==> src/rtl/pc_btb_gen.sv <==
// Fetch PC generator with a direct-mapped branch target buffer and 2-bit counters.
// Define PC_BTB_PREDICT_EN to build the BTB; without it the fetch path is purely sequential.
module pc_btb_gen #(
    parameter int          AW        = 32,
    parameter logic [31:0] INIT_PC   = 32'h0000_3000,
    parameter logic [31:0] EXC_PC    = 32'h0000_4180,
    parameter int          BTB_DEPTH = 8
) (
    input  logic          clk,
    input  logic          reset,
    input  logic          en,
    input  logic          to_exc,
    input  logic          eret,
    input  logic [AW-1:0] epc,
    input  logic          redirect,
    input  logic [AW-1:0] redirect_pc,
    input  logic          upd_valid,
    input  logic [AW-1:0] upd_pc,
    input  logic [AW-1:0] upd_target,
    input  logic          upd_taken,
    output logic [AW-1:0] pc,
    output logic          pred_taken,
    output logic [AW-1:0] pred_npc
);

    localparam int IW = $clog2(BTB_DEPTH);
    localparam int TW = AW - IW - 2;

    logic [AW-1:0] seq_pc;
    assign seq_pc = pc + AW'(4);

`ifdef PC_BTB_PREDICT_EN
    logic          valid_q  [BTB_DEPTH];
    logic [1:0]    ctr_q    [BTB_DEPTH];
    logic [TW-1:0] tag_q    [BTB_DEPTH];
    logic [AW-1:0] target_q [BTB_DEPTH];

    logic [IW-1:0] look_idx;
    logic [TW-1:0] look_tag;
    logic          look_hit;
    logic [IW-1:0] upd_idx;
    logic [TW-1:0] upd_tag;
    logic          upd_hit;

    function automatic logic [1:0] ctr_next(input logic [1:0] c, input logic taken);
        if (taken)
            return (c == 2'b11) ? 2'b11 : c + 2'b01;
        else
            return (c == 2'b00) ? 2'b00 : c - 2'b01;
    endfunction

    assign look_idx   = pc[IW+1:2];
    assign look_tag   = pc[AW-1:IW+2];
    assign look_hit   = valid_q[look_idx] && (tag_q[look_idx] == look_tag);
    assign pred_taken = look_hit && ctr_q[look_idx][1];
    assign pred_npc   = pred_taken ? target_q[look_idx] : seq_pc;

    assign upd_idx = upd_pc[IW+1:2];
    assign upd_tag = upd_pc[AW-1:IW+2];
    assign upd_hit = valid_q[upd_idx] && (tag_q[upd_idx] == upd_tag);

    // Control state: valid bits and counters are cleared by reset.
    always_ff @(posedge clk) begin
        if (reset) begin
            for (int i = 0; i < BTB_DEPTH; i++) begin
                valid_q[i] <= 1'b0;
                ctr_q[i]   <= 2'b00;
            end
        end else if (upd_valid) begin
            if (upd_hit) begin
                ctr_q[upd_idx] <= ctr_next(ctr_q[upd_idx], upd_taken);
            end else if (upd_taken) begin
                valid_q[upd_idx] <= 1'b1;
                ctr_q[upd_idx]   <= 2'b10;
            end
        end
    end

    // Data state: tags and targets are never cleared, only gated off during reset.
    always_ff @(posedge clk) begin
        if (!reset && upd_valid && upd_taken) begin
            target_q[upd_idx] <= upd_target;
            if (!upd_hit)
                tag_q[upd_idx] <= upd_tag;
        end
    end
`else
    logic unused_upd;
    assign unused_upd = ^{upd_valid, upd_pc, upd_target, upd_taken};
    assign pred_taken = 1'b0;
    assign pred_npc   = seq_pc;
`endif

    always_ff @(posedge clk) begin
        if (reset)
            pc <= AW'(INIT_PC);
        else if (to_exc)
            pc <= AW'(EXC_PC);
        else if (eret)
            pc <= epc;
        else if (redirect)
            pc <= redirect_pc;
        else if (en)
            pc <= pred_npc;
    end

endmodule

==> config.mk <==
export PLATFORM = ihp-sg13g2
export DESIGN_NAME = pc_btb_gen
export DESIGN_NICKNAME = d
export VERILOG_FILES = /design/src/rtl/pc_btb_gen.sv
export SDC_FILE = /design/constraint.sdc
export NUM_CORES = 1
export LEC_CHECK = 0
export CORE_ASPECT_RATIO = 1.4
export CORE_MARGIN = 30
export CORE_UTILIZATION = 35
export CTS_CLUSTER_DIAMETER = 40
export CTS_CLUSTER_SIZE = 8
export DETAILED_ROUTE_END_ITERATION = 6
export DONT_BUFFER_PORTS = 1
export PLACE_DENSITY = 0.5
export SLEW_MARGIN = 30
export SYNTH_ARGS = -nofsm -noshare
export SYNTH_HDL_FRONTEND = slang
export SYNTH_SLANG_ARGS = --single-unit
==> constraint.sdc <==
create_clock -name clk -period 1.5 [get_ports clk]
set_input_delay 0.225 -clock clk [delete_from_list [all_inputs] [get_ports clk]]
set_output_delay 0.225 -clock clk [all_outputs]
set_load 0.02 [all_outputs]
; ---- Word-level counts from Yosys, hierarchy flattened
; Cells that the tools add are included.
[op_classes]
n_mux = 4
n_div = 0
n_mul = 0
reduce_logical = 3
bitwise_logic = 0
n_shift = 0
magnitude_cmp = 0
n_eq_ne = 0
n_addsub = 1
[ops]
columns = operator, n
row1 = $mux 32, 3
row2 = $add 32x3->32 const B, 1
row3 = $mux 15, 1
row4 = $reduce_bool 4->1, 1
row5 = $reduce_bool 3->1, 1
row6 = $reduce_or 2->1, 1
[totals]
mem_count = 0
ram_bits = 0
output_inout_bits = 65
rom_bits = 0
inputBits = 136
latchBits = 0
elab_cells = 10
register_bits = 32

; ---- Depth between registers and ports, before layout
; Gate-level depths: netlist of run 1.
[depth]
depth_word = 5
depth_mapped = 8
depth_no_buf = 5

; ---- Worst setup path after synthesis of run 1
; OpenSTA, ideal clock, no wires.
[synth_path]
path_kind = flip-flop to output port
startpoint = register pc[11]
endpoint = output pred_npc[18]
arrival_ns = 1.197
path_stages_with_launch = 7
required_time_ns = 1.275
slack_ns = 0.078
path_buffers = 2
cell_sequence = dfrbpq_1 > buf_16 > nand4_1 > buf_4 > nor4_2 > nand4_1 > xnor2_1
[synth_via]
elab_chain_len = 1
[synth_lines]
columns = element, line
row1 = from (decl), 21  ; output logic [AW-1:0] pc,
row2 = from (signal assigned), 96  ; pc <= AW'(INIT_PC);
row3 = from (signal assigned), 98  ; pc <= AW'(EXC_PC);
row4 = from (signal assigned), 100  ; pc <= epc;
row5 = $add 32x3->32, 30  ; assign seq_pc = pc + AW'(4);
row6 = to (decl), 23  ; output logic [AW-1:0] pred_npc
; Every way passes these cells.

; ---- Final worst setup path of run 1
[layout_path]
startpoint = register pc[23]
endpoint = output pred_npc[28]
; Same word-level chain as after synthesis.

==> impl_metrics.xml, run 1 <==
<?xml version="1.0" encoding="UTF-8"?>
<metrics>
  <group name="cts">
    <metric name="clock_sinks" unit="">32</metric>
    <metric name="ctsHoldBuffers" unit="">0</metric>
    <metric name="clock-root-buffer" unit="">buf_8</metric>
    <metric name="tritoncts_clock_tree" unit="">built</metric>
    <metric name="worst_setup_hold_path_clk_slew" unit="ns">0.03</metric>
    <metric name="tritoncts.num_buffers" unit="">9</metric>
    <metric name="insertion_delay" unit="ns">0.17</metric>
    <metric name="cts_buffer_depth" unit="">2</metric>
    <metric name="cts_max_level" unit="">3</metric>
  </group>
  <group name="cells_and_area">
    <metric name="finish.net_count" unit="">673</metric>
    <metric name="syn_to_final_growth" unit="%">19.7</metric>
    <metric name="diodes" unit="">0</metric>
    <metric name="ff_latch_area" unit="sq um">1590</metric>
    <metric name="fin_area" unit="sq um">6490</metric>
    <metric name="max_flop_register" unit="">pc</metric>
    <metric name="fillers" unit="">1001</metric>
    <metric name="top_regs" unit="">pc: 32 flops</metric>
    <metric name="layout-drive-gt1-share" unit="%">14.6</metric>
    <metric name="largest_reg_flops" unit="">32</metric>
    <metric name="final_non_filler_cell_total" unit="">535</metric>
    <metric name="multiInputGateArea" unit="sq um">3260</metric>
  </group>
  <group name="setup_path">
    <metric name="critical_path_class" unit="">flop to primary output</metric>
    <metric name="start_kind" unit="">flop</metric>
    <metric name="path_cells" unit="">nand4_1 -&gt; nor4_2 -&gt; buf_1 -&gt; nand4_1 -&gt; buf_2 -&gt; xnor2_1 -&gt; buf_2</metric>
    <metric name="crit_path_max_incr_delay" unit="ns">0.23</metric>
    <metric name="path_max_fanout" unit="">3</metric>
    <metric name="critPathRequiredTime" unit="ns">1.27</metric>
    <metric name="worst_ep_arrival_time" unit="ns">1.33</metric>
    <metric name="endpoint_kind" unit="">primary output</metric>
    <metric name="critical_path.slowest_cell" unit="">nor4_2</metric>
  </group>
  <group name="global_routing">
    <metric name="wire_length_of_the_first_global_routing_pass" unit="microns">25800</metric>
    <metric name="grt_pass1_vias" unit="">3274</metric>
    <metric name="use_metal4" unit="%">0.530</metric>
    <metric name="groute.layer.metal3.usage" unit="%">11.2</metric>
    <metric name="metal2_usage" unit="%">17.6</metric>
    <metric name="grt_usage" unit="%">7.16</metric>
    <metric name="initial_antenna_violation_count" unit="">0</metric>
    <metric name="largest_net_degree_at_the_start_of_global_routing" unit="">53</metric>
    <metric name="grt-busiest-layer" unit="">Metal2</metric>
    <metric name="global_route.overflow_total" unit="">0</metric>
  </group>
  <group name="power">
    <metric name="power-per-cell-area" unit="nW/um^2">350</metric>
    <metric name="leakagePower" unit="nW">551</metric>
    <metric name="vdd.ir_drop.worst" unit="V">0.0115</metric>
  </group>
  <group name="logic_synthesis">
    <metric name="syn-instance-count" unit="">408</metric>
    <metric name="synth_area_per_cell" unit="sq um">13.3</metric>
    <metric name="ys.flop_type" unit="">dfrbpq_1</metric>
    <metric name="yosysSeqAreaShare" unit="%">28.9</metric>
    <metric name="synthDistinctLibCells" unit="">35</metric>
    <metric name="mappedNetlistArea" unit="sq um">5430</metric>
    <metric name="synth_warnings" unit="">1</metric>
    <metric name="synth-seq-cells" unit="">32</metric>
  </group>
  <group name="placement">
    <metric name="numPlacedInstances" unit="">486</metric>
    <metric name="post_dp_cell_area" unit="sq um">5860</metric>
    <metric name="place_hpwl" unit="microns">14700</metric>
    <metric name="port-buffer-count" unit="">0</metric>
    <metric name="gp_routability_congestion" unit="">0.570</metric>
  </group>
  <group name="timing">
    <metric name="max_slew.worst_pin.slew" unit="ns">0.322</metric>
    <metric name="grt_setup_unrepaired" unit="">true</metric>
    <metric name="relSlewSlack" unit="%">87.1</metric>
    <metric name="timing_hold_violations_final" unit="">0</metric>
    <metric name="max_freq" unit="MHz">643</metric>
    <metric name="fin_worst_skew" unit="ns">0.00246</metric>
    <metric name="timing.final.max_slew_violations" unit="">0</metric>
    <metric name="drv_fanout" unit="">0</metric>
    <metric name="period_needed" unit="ns">1.55</metric>
    <metric name="setup_viol" unit="">4</metric>
    <metric name="layout_worst_path_cycle_share" unit="%">104</metric>
    <metric name="fin_ws" unit="ns">-0.0542</metric>
  </group>
  <group name="detailed_routing">
    <metric name="drcViolationCount" unit="">0</metric>
    <metric name="drt.antenna.violating_nets" unit="">0</metric>
    <metric name="avgRoutedWirePerCell" unit="microns">34.4</metric>
    <metric name="finalWirelength" unit="microns">18400</metric>
    <metric name="drt_iter0_markers" unit="">159</metric>
    <metric name="detail_route.first_pass.iterations" unit="">4</metric>
    <metric name="viasPerCell" unit="">6.13</metric>
    <metric name="num_vias" unit="">3279</metric>
  </group>
  <group name="run">
    <metric name="max_cap_violations" unit="">0</metric>
  </group>
  <group name="floorplanning">
    <metric name="starting_density" unit="%">36.1</metric>
    <metric name="die_height" unit="microns">207</metric>
    <metric name="core-area" unit="sq um">15000</metric>
    <metric name="floorplan.io_pins" unit="">201</metric>
    <metric name="tapCellCount" unit="">0</metric>
    <metric name="std_cell_rows" unit="">38</metric>
    <metric name="die_area" unit="sq um">34300</metric>
    <metric name="die_w" unit="microns">165</metric>
  </group>
  <group name="worst_hold_path">
    <metric name="hp-class" unit="">primary input to flop</metric>
  </group>
  <group name="run_status">
    <metric name="status" unit="">finished, violations left</metric>
    <metric name="failing_checks" unit="">negative setup slack</metric>
  </group>
</metrics>
routing by layer:
metal / wire length (microns) / vias to the layer above
Metal3: 8260 / 108
Metal4: 840 / 3
Metal2: 9310 / 1502
Metal1: - / 1666
Metal5: 8 / -
per-stage QoR:
stage / worst slack (ns) / setup TNS, ns / hold WS, ns / total power [mW] / utilization [%]
4_1_cts: -0.0370 / -0.149 / 0.0946 / 2.28 / 42.5
5_1_grt: -0.141 / -1.59 / 0.0859 / 2.36 / 43.2
6_report: -0.0542 / -0.118 / 0.104 / 2.27 / 43.2
3_3_place_gp: 0.0421 / 0 / 0.284 / 1.57 / 39.0
3_5_place_dp: 0.0304 / 0 / 0.284 / 1.57 / 39.0
2_1_floorplan: 0.0776 / 0 / 0.335 / 1.51 / -
cells in the final DEF (no fill, tap or decap), types with 4 or more instances in the layout:
cell	instances
inv_1	23
and2_1	12
nand3_1	13
buf_8	11
nor3_1	13
a21oi_1	27
dfrbpq_1	19
buf_1	92
nor2_1	21
dfrbpq_2	13
a21o_1	8
a22oi_1	11
buf_2	36
o21ai_1	34
nor4_1	11
nand2b_1	15
nand2_1	29
nor4_2	5
nand4_1	14
nand2_2	4
xor2_1	6
nor2b_1	14
and3_1	6
mux2_1	7
a221oi_1	16
xnor2_1	27
tiehi	32
synth_stat cells, types with 12 or more instances:
cell	n	share of area, %
nand2_1	32	4.3
nor2b_1	14	2.3
nor4_1	12	2.4
nand4_1	14	2.8
a221oi_1	16	4.3
nor2_1	21	2.8
dfrbpq_1	32	29
inv_1	23	2.3
a21oi_1	27	4.5
buf_1	29	3.9
nand3_1	13	2.2
nor3_1	15	2.5
and2_1	13	2.2
nand2b_1	15	2.5
o21ai_1	34	5.7
xnor2_1	27	7.2
power breakdown:
group | total [mW] | internal, mW | switching (mW)
clock | 0.698 | 0.439 | 0.258
combinational | 0.340 | 0.125 | 0.216
sequential | 1.23 | 1.21 | 0.0246
what timing repair did:
action,CTS,global route
pin swaps,17,15
setup buffers,34,11
gates resized for setup,20,15
endpoints found under the hold margin,0,0
endpoints found under the setup margin,22,25
critical path, delay by kind of cell, from the launching register on:
kind                      cells  cell delay (ns)
and+or+nand+nor               3             0.51
DFF                           1             0.19
buffers and inverters         3             0.35
xor gates and xnor gates      1             0.10
logic make-up after synthesis:
| group | after synthesis | share of synthesized area, % |
|---|---|---|
| other | 2 | 0.268 |
| flip-flops | 32 | 28.9 |
| AO/OA/AOI/OAI | 96 | 18.6 |
| AND/OR/NAND/NOR | 169 | 29.2 |
| buffers and inverters | 68 | 11.5 |
| XOR/XNOR | 33 | 8.83 |
| multiplexers | 8 | 2.71 |
cell type report:
class                           count  share of cell area (%)
Timing Repair Buffer              132                    16.5
Multi-Input combinational cell    306                    50.1
Sequential cell                    32                    24.5
Clock buffer                        9                    3.27
Inverter                           23                    1.93
Tie cell                           33                    3.69
path summary, 6_finish.rpt:
kind         startpoint           end  slack (ns)  cells past startpoint
max              pc[23]  pred_npc[28]       -0.05                      7
min               reset        pc[14]        0.10                      1
max reg2reg      pc[14]        pc[22]        0.14                      9
min reg2reg      pc[16]        pc[16]        0.37                      2
Note: power is estimated with default switching activity, not from simulation.
==> run 2, diff against run 1 <==
- SETUP_SLACK_MARGIN: not set -> 0.5
==> impl_metrics.xml, run 2 (synthesis gave the netlist of run 1 again) <==
<?xml version="1.0" encoding="UTF-8"?>
<metrics>
  <group name="detailed_routing">
    <metric name="drt_iter0_markers" unit="">193</metric>
    <metric name="drcViolationCount" unit="">0</metric>
    <metric name="viasPerCell" unit="">6.04</metric>
    <metric name="wl_metal4" unit="microns">797</metric>
    <metric name="avgRoutedWirePerCell" unit="microns">34.2</metric>
    <metric name="metal2Wirelength" unit="microns">9560</metric>
    <metric name="num_vias" unit="">3356</metric>
    <metric name="drt.antenna.violating_nets" unit="">0</metric>
    <metric name="finalWirelength" unit="microns">19000</metric>
    <metric name="dr_wl_metal3" unit="microns">8650</metric>
    <metric name="detail_route.first_pass.iterations" unit="">4</metric>
  </group>
  <group name="timing">
    <metric name="layout_worst_path_cycle_share" unit="%">103</metric>
    <metric name="timing_hold_violations_final" unit="">0</metric>
    <metric name="setup_viol" unit="">6</metric>
    <metric name="fin_worst_skew" unit="ns">0.00230</metric>
    <metric name="relSlewSlack" unit="%">89.0</metric>
    <metric name="drv_fanout" unit="">0</metric>
    <metric name="grt_setup_unrepaired" unit="">true</metric>
    <metric name="timing.final.max_slew_violations" unit="">0</metric>
    <metric name="max_freq" unit="MHz">647</metric>
    <metric name="period_needed" unit="ns">1.55</metric>
    <metric name="fin_ws" unit="ns">-0.0459</metric>
    <metric name="max_slew.worst_pin.slew" unit="ns">0.275</metric>
    <metric name="final.hold.worst_slack" unit="ns">0.105</metric>
  </group>
  <group name="placement">
    <metric name="dp_worst_setup_slack" unit="ns">0.0147</metric>
    <metric name="port-buffer-count" unit="">0</metric>
    <metric name="place_hpwl" unit="microns">14700</metric>
    <metric name="post_dp_cell_area" unit="sq um">5870</metric>
    <metric name="gp_routability_congestion" unit="">0.572</metric>
  </group>
  <group name="setup_path">
    <metric name="path_max_fanout" unit="">5</metric>
    <metric name="path_buf_inv" unit="">4</metric>
    <metric name="ff2ff_setup_slack" unit="ns">0</metric>
    <metric name="path_cells" unit="">nand4_1 -&gt; buf_2 -&gt; nor4_2 -&gt; buf_2 -&gt; nand4_1 -&gt; buf_2 -&gt; xnor2_1 -&gt; buf_2</metric>
    <metric name="crit_path_max_incr_delay" unit="ns">0.20</metric>
    <metric name="crit_top_cell" unit="">buf_2</metric>
    <metric name="worst_ep_arrival_time" unit="ns">1.32</metric>
    <metric name="crit_start" unit="">pc[7]</metric>
    <metric name="worst_reg2reg_path_endpoint" unit="">pc[18]</metric>
    <metric name="worst_r2r_path_depth" unit="">11</metric>
    <metric name="critPathRequiredTime" unit="ns">1.27</metric>
    <metric name="worstSetupPathDepth" unit="">8</metric>
    <metric name="critical_path.endpoint" unit="">pred_npc[26]</metric>
    <metric name="critical_path.slowest_cell" unit="">dfrbpq_2</metric>
    <metric name="endpoint_kind" unit="">primary output</metric>
    <metric name="critical_path_class" unit="">flop to primary output</metric>
    <metric name="critPathTopFamily" unit="">buffers and inverters</metric>
    <metric name="r2r-start" unit="">pc[4]</metric>
    <metric name="start_kind" unit="">flop</metric>
  </group>
  <group name="cells_and_area">
    <metric name="top_regs" unit="">pc: 32 flops</metric>
    <metric name="largest_reg_flops" unit="">32</metric>
    <metric name="max_flop_register" unit="">pc</metric>
    <metric name="multiInputGateArea" unit="sq um">3330</metric>
    <metric name="ff_latch_area" unit="sq um">1590</metric>
    <metric name="layout-drive-gt1-share" unit="%">22.5</metric>
    <metric name="finish.net_count" unit="">687</metric>
    <metric name="syn_to_final_growth" unit="%">28.6</metric>
    <metric name="fin_area" unit="sq um">6980</metric>
    <metric name="fillers" unit="">973</metric>
    <metric name="commonest_cells_after_routing_fill_and_taps_aside" unit="">buf_1, buf_2, o21ai_1</metric>
    <metric name="diodes" unit="">0</metric>
    <metric name="final_common_cell" unit="">buf_1</metric>
  </group>
  <group name="run_status">
    <metric name="status" unit="">finished, violations left</metric>
    <metric name="failing_checks" unit="">negative setup slack</metric>
  </group>
  <group name="floorplanning">
    <metric name="core-area" unit="sq um">15000</metric>
    <metric name="std_cell_rows" unit="">38</metric>
    <metric name="starting_density" unit="%">36.1</metric>
    <metric name="die_area" unit="sq um">34300</metric>
    <metric name="tapCellCount" unit="">0</metric>
    <metric name="die_w" unit="microns">165</metric>
    <metric name="die_height" unit="microns">207</metric>
    <metric name="floorplan.io_pins" unit="">201</metric>
  </group>
  <group name="power">
    <metric name="p_seq_share" unit="%">52.1</metric>
    <metric name="pwr-share-comb" unit="%">15.3</metric>
    <metric name="switching_power" unit="mW">0.530</metric>
    <metric name="share_clk_of_total_power" unit="%">32.7</metric>
    <metric name="netSwitchingFraction" unit="%">22.3</metric>
    <metric name="leakagePower" unit="nW">531</metric>
    <metric name="int_power" unit="mW">1.84</metric>
    <metric name="power-per-cell-area" unit="nW/um^2">340</metric>
    <metric name="vdd.ir_drop.worst" unit="V">0.00349</metric>
  </group>
  <group name="global_routing">
    <metric name="grt_pass1_vias" unit="">3280</metric>
    <metric name="initial_antenna_violation_count" unit="">0</metric>
    <metric name="grt_usage" unit="%">7.34</metric>
    <metric name="wire_length_of_the_first_global_routing_pass" unit="microns">26500</metric>
    <metric name="global_route.overflow_total" unit="">0</metric>
    <metric name="largest_net_degree_at_the_start_of_global_routing" unit="">53</metric>
  </group>
  <group name="cts">
    <metric name="clock_sinks" unit="">32</metric>
    <metric name="tritoncts.num_buffers" unit="">9</metric>
    <metric name="cts_max_level" unit="">3</metric>
    <metric name="tritoncts_clock_tree" unit="">built</metric>
    <metric name="insertion_delay" unit="ns">0.17</metric>
    <metric name="cts_buffer_depth" unit="">2</metric>
    <metric name="worst_setup_hold_path_clk_slew" unit="ns">0.03</metric>
    <metric name="clock-root-buffer" unit="">buf_8</metric>
  </group>
  <group name="run">
    <metric name="max_cap_violations" unit="">0</metric>
  </group>
  <group name="worst_hold_path">
    <metric name="min_path_cells" unit="">1</metric>
    <metric name="hp-class" unit="">primary input to flop</metric>
  </group>
</metrics>
==> run 2: worst min path at each step <==
stage	from	to	slack, ns
after global routing	reset	pc[14]	0.09
after floorplan	pc[20]	pc[20]	0.33
final	reset	pc[7]	0.10
after global placement	reset	pc[7]	0.28
after CTS	reset	pc[7]	0.1
after detailed placement	reset	pc[7]	0.29
==> run 2: power groups by stage <==
stage	combinational [mW]	sequential, mW	clock, mW
6_report	0.362	1.24	0.776
5_1_grt	0.399	1.24	0.828
4_1_cts	0.345	1.24	0.789
3_5_place_dp	0.331	1.25	0
3_3_place_gp	0.325	1.24	0
2_1_floorplan	0.252	1.27	0
==> run 2: final cells by class <==
class | instances | share of cell area [%]
inverters | 23 | 1.82
tie cells | 33 | 3.43
multi-input cells | 306 | 47.7
clock buffers | 16 | 3.77
flip-flops and latches | 32 | 22.9
repair buffers | 146 | 20.4
==> run 2: metal layers <==
layer	share of wire (%)	GRT usage (%)
Metal2	50	18.2
Metal3	46	11.8
Metal4	4.2	0.132
Metal5	0	0
==> run 2: stage by stage <==
stage               instances  utilization, %  setup TNS [ns]  total power, mW
global placement          478            39.1               0             1.57
floorplan                 439               -               0             1.52
finish                    556            46.4          -0.116             2.37
CTS                       534            43.9          -0.248             2.37
detailed placement        478            39.1               0             1.58
global route              556            46.4           -2.18             2.47
==> run 2: repair_timing <==
action / CTS / global route
gates resized for setup: 37 / 32
hold buffers: 0 / 0
setup buffers: 40 / 22
hold endpoints to repair: 0 / 0
setup endpoints to repair: 58 / 59
pin swaps: 28 / 30
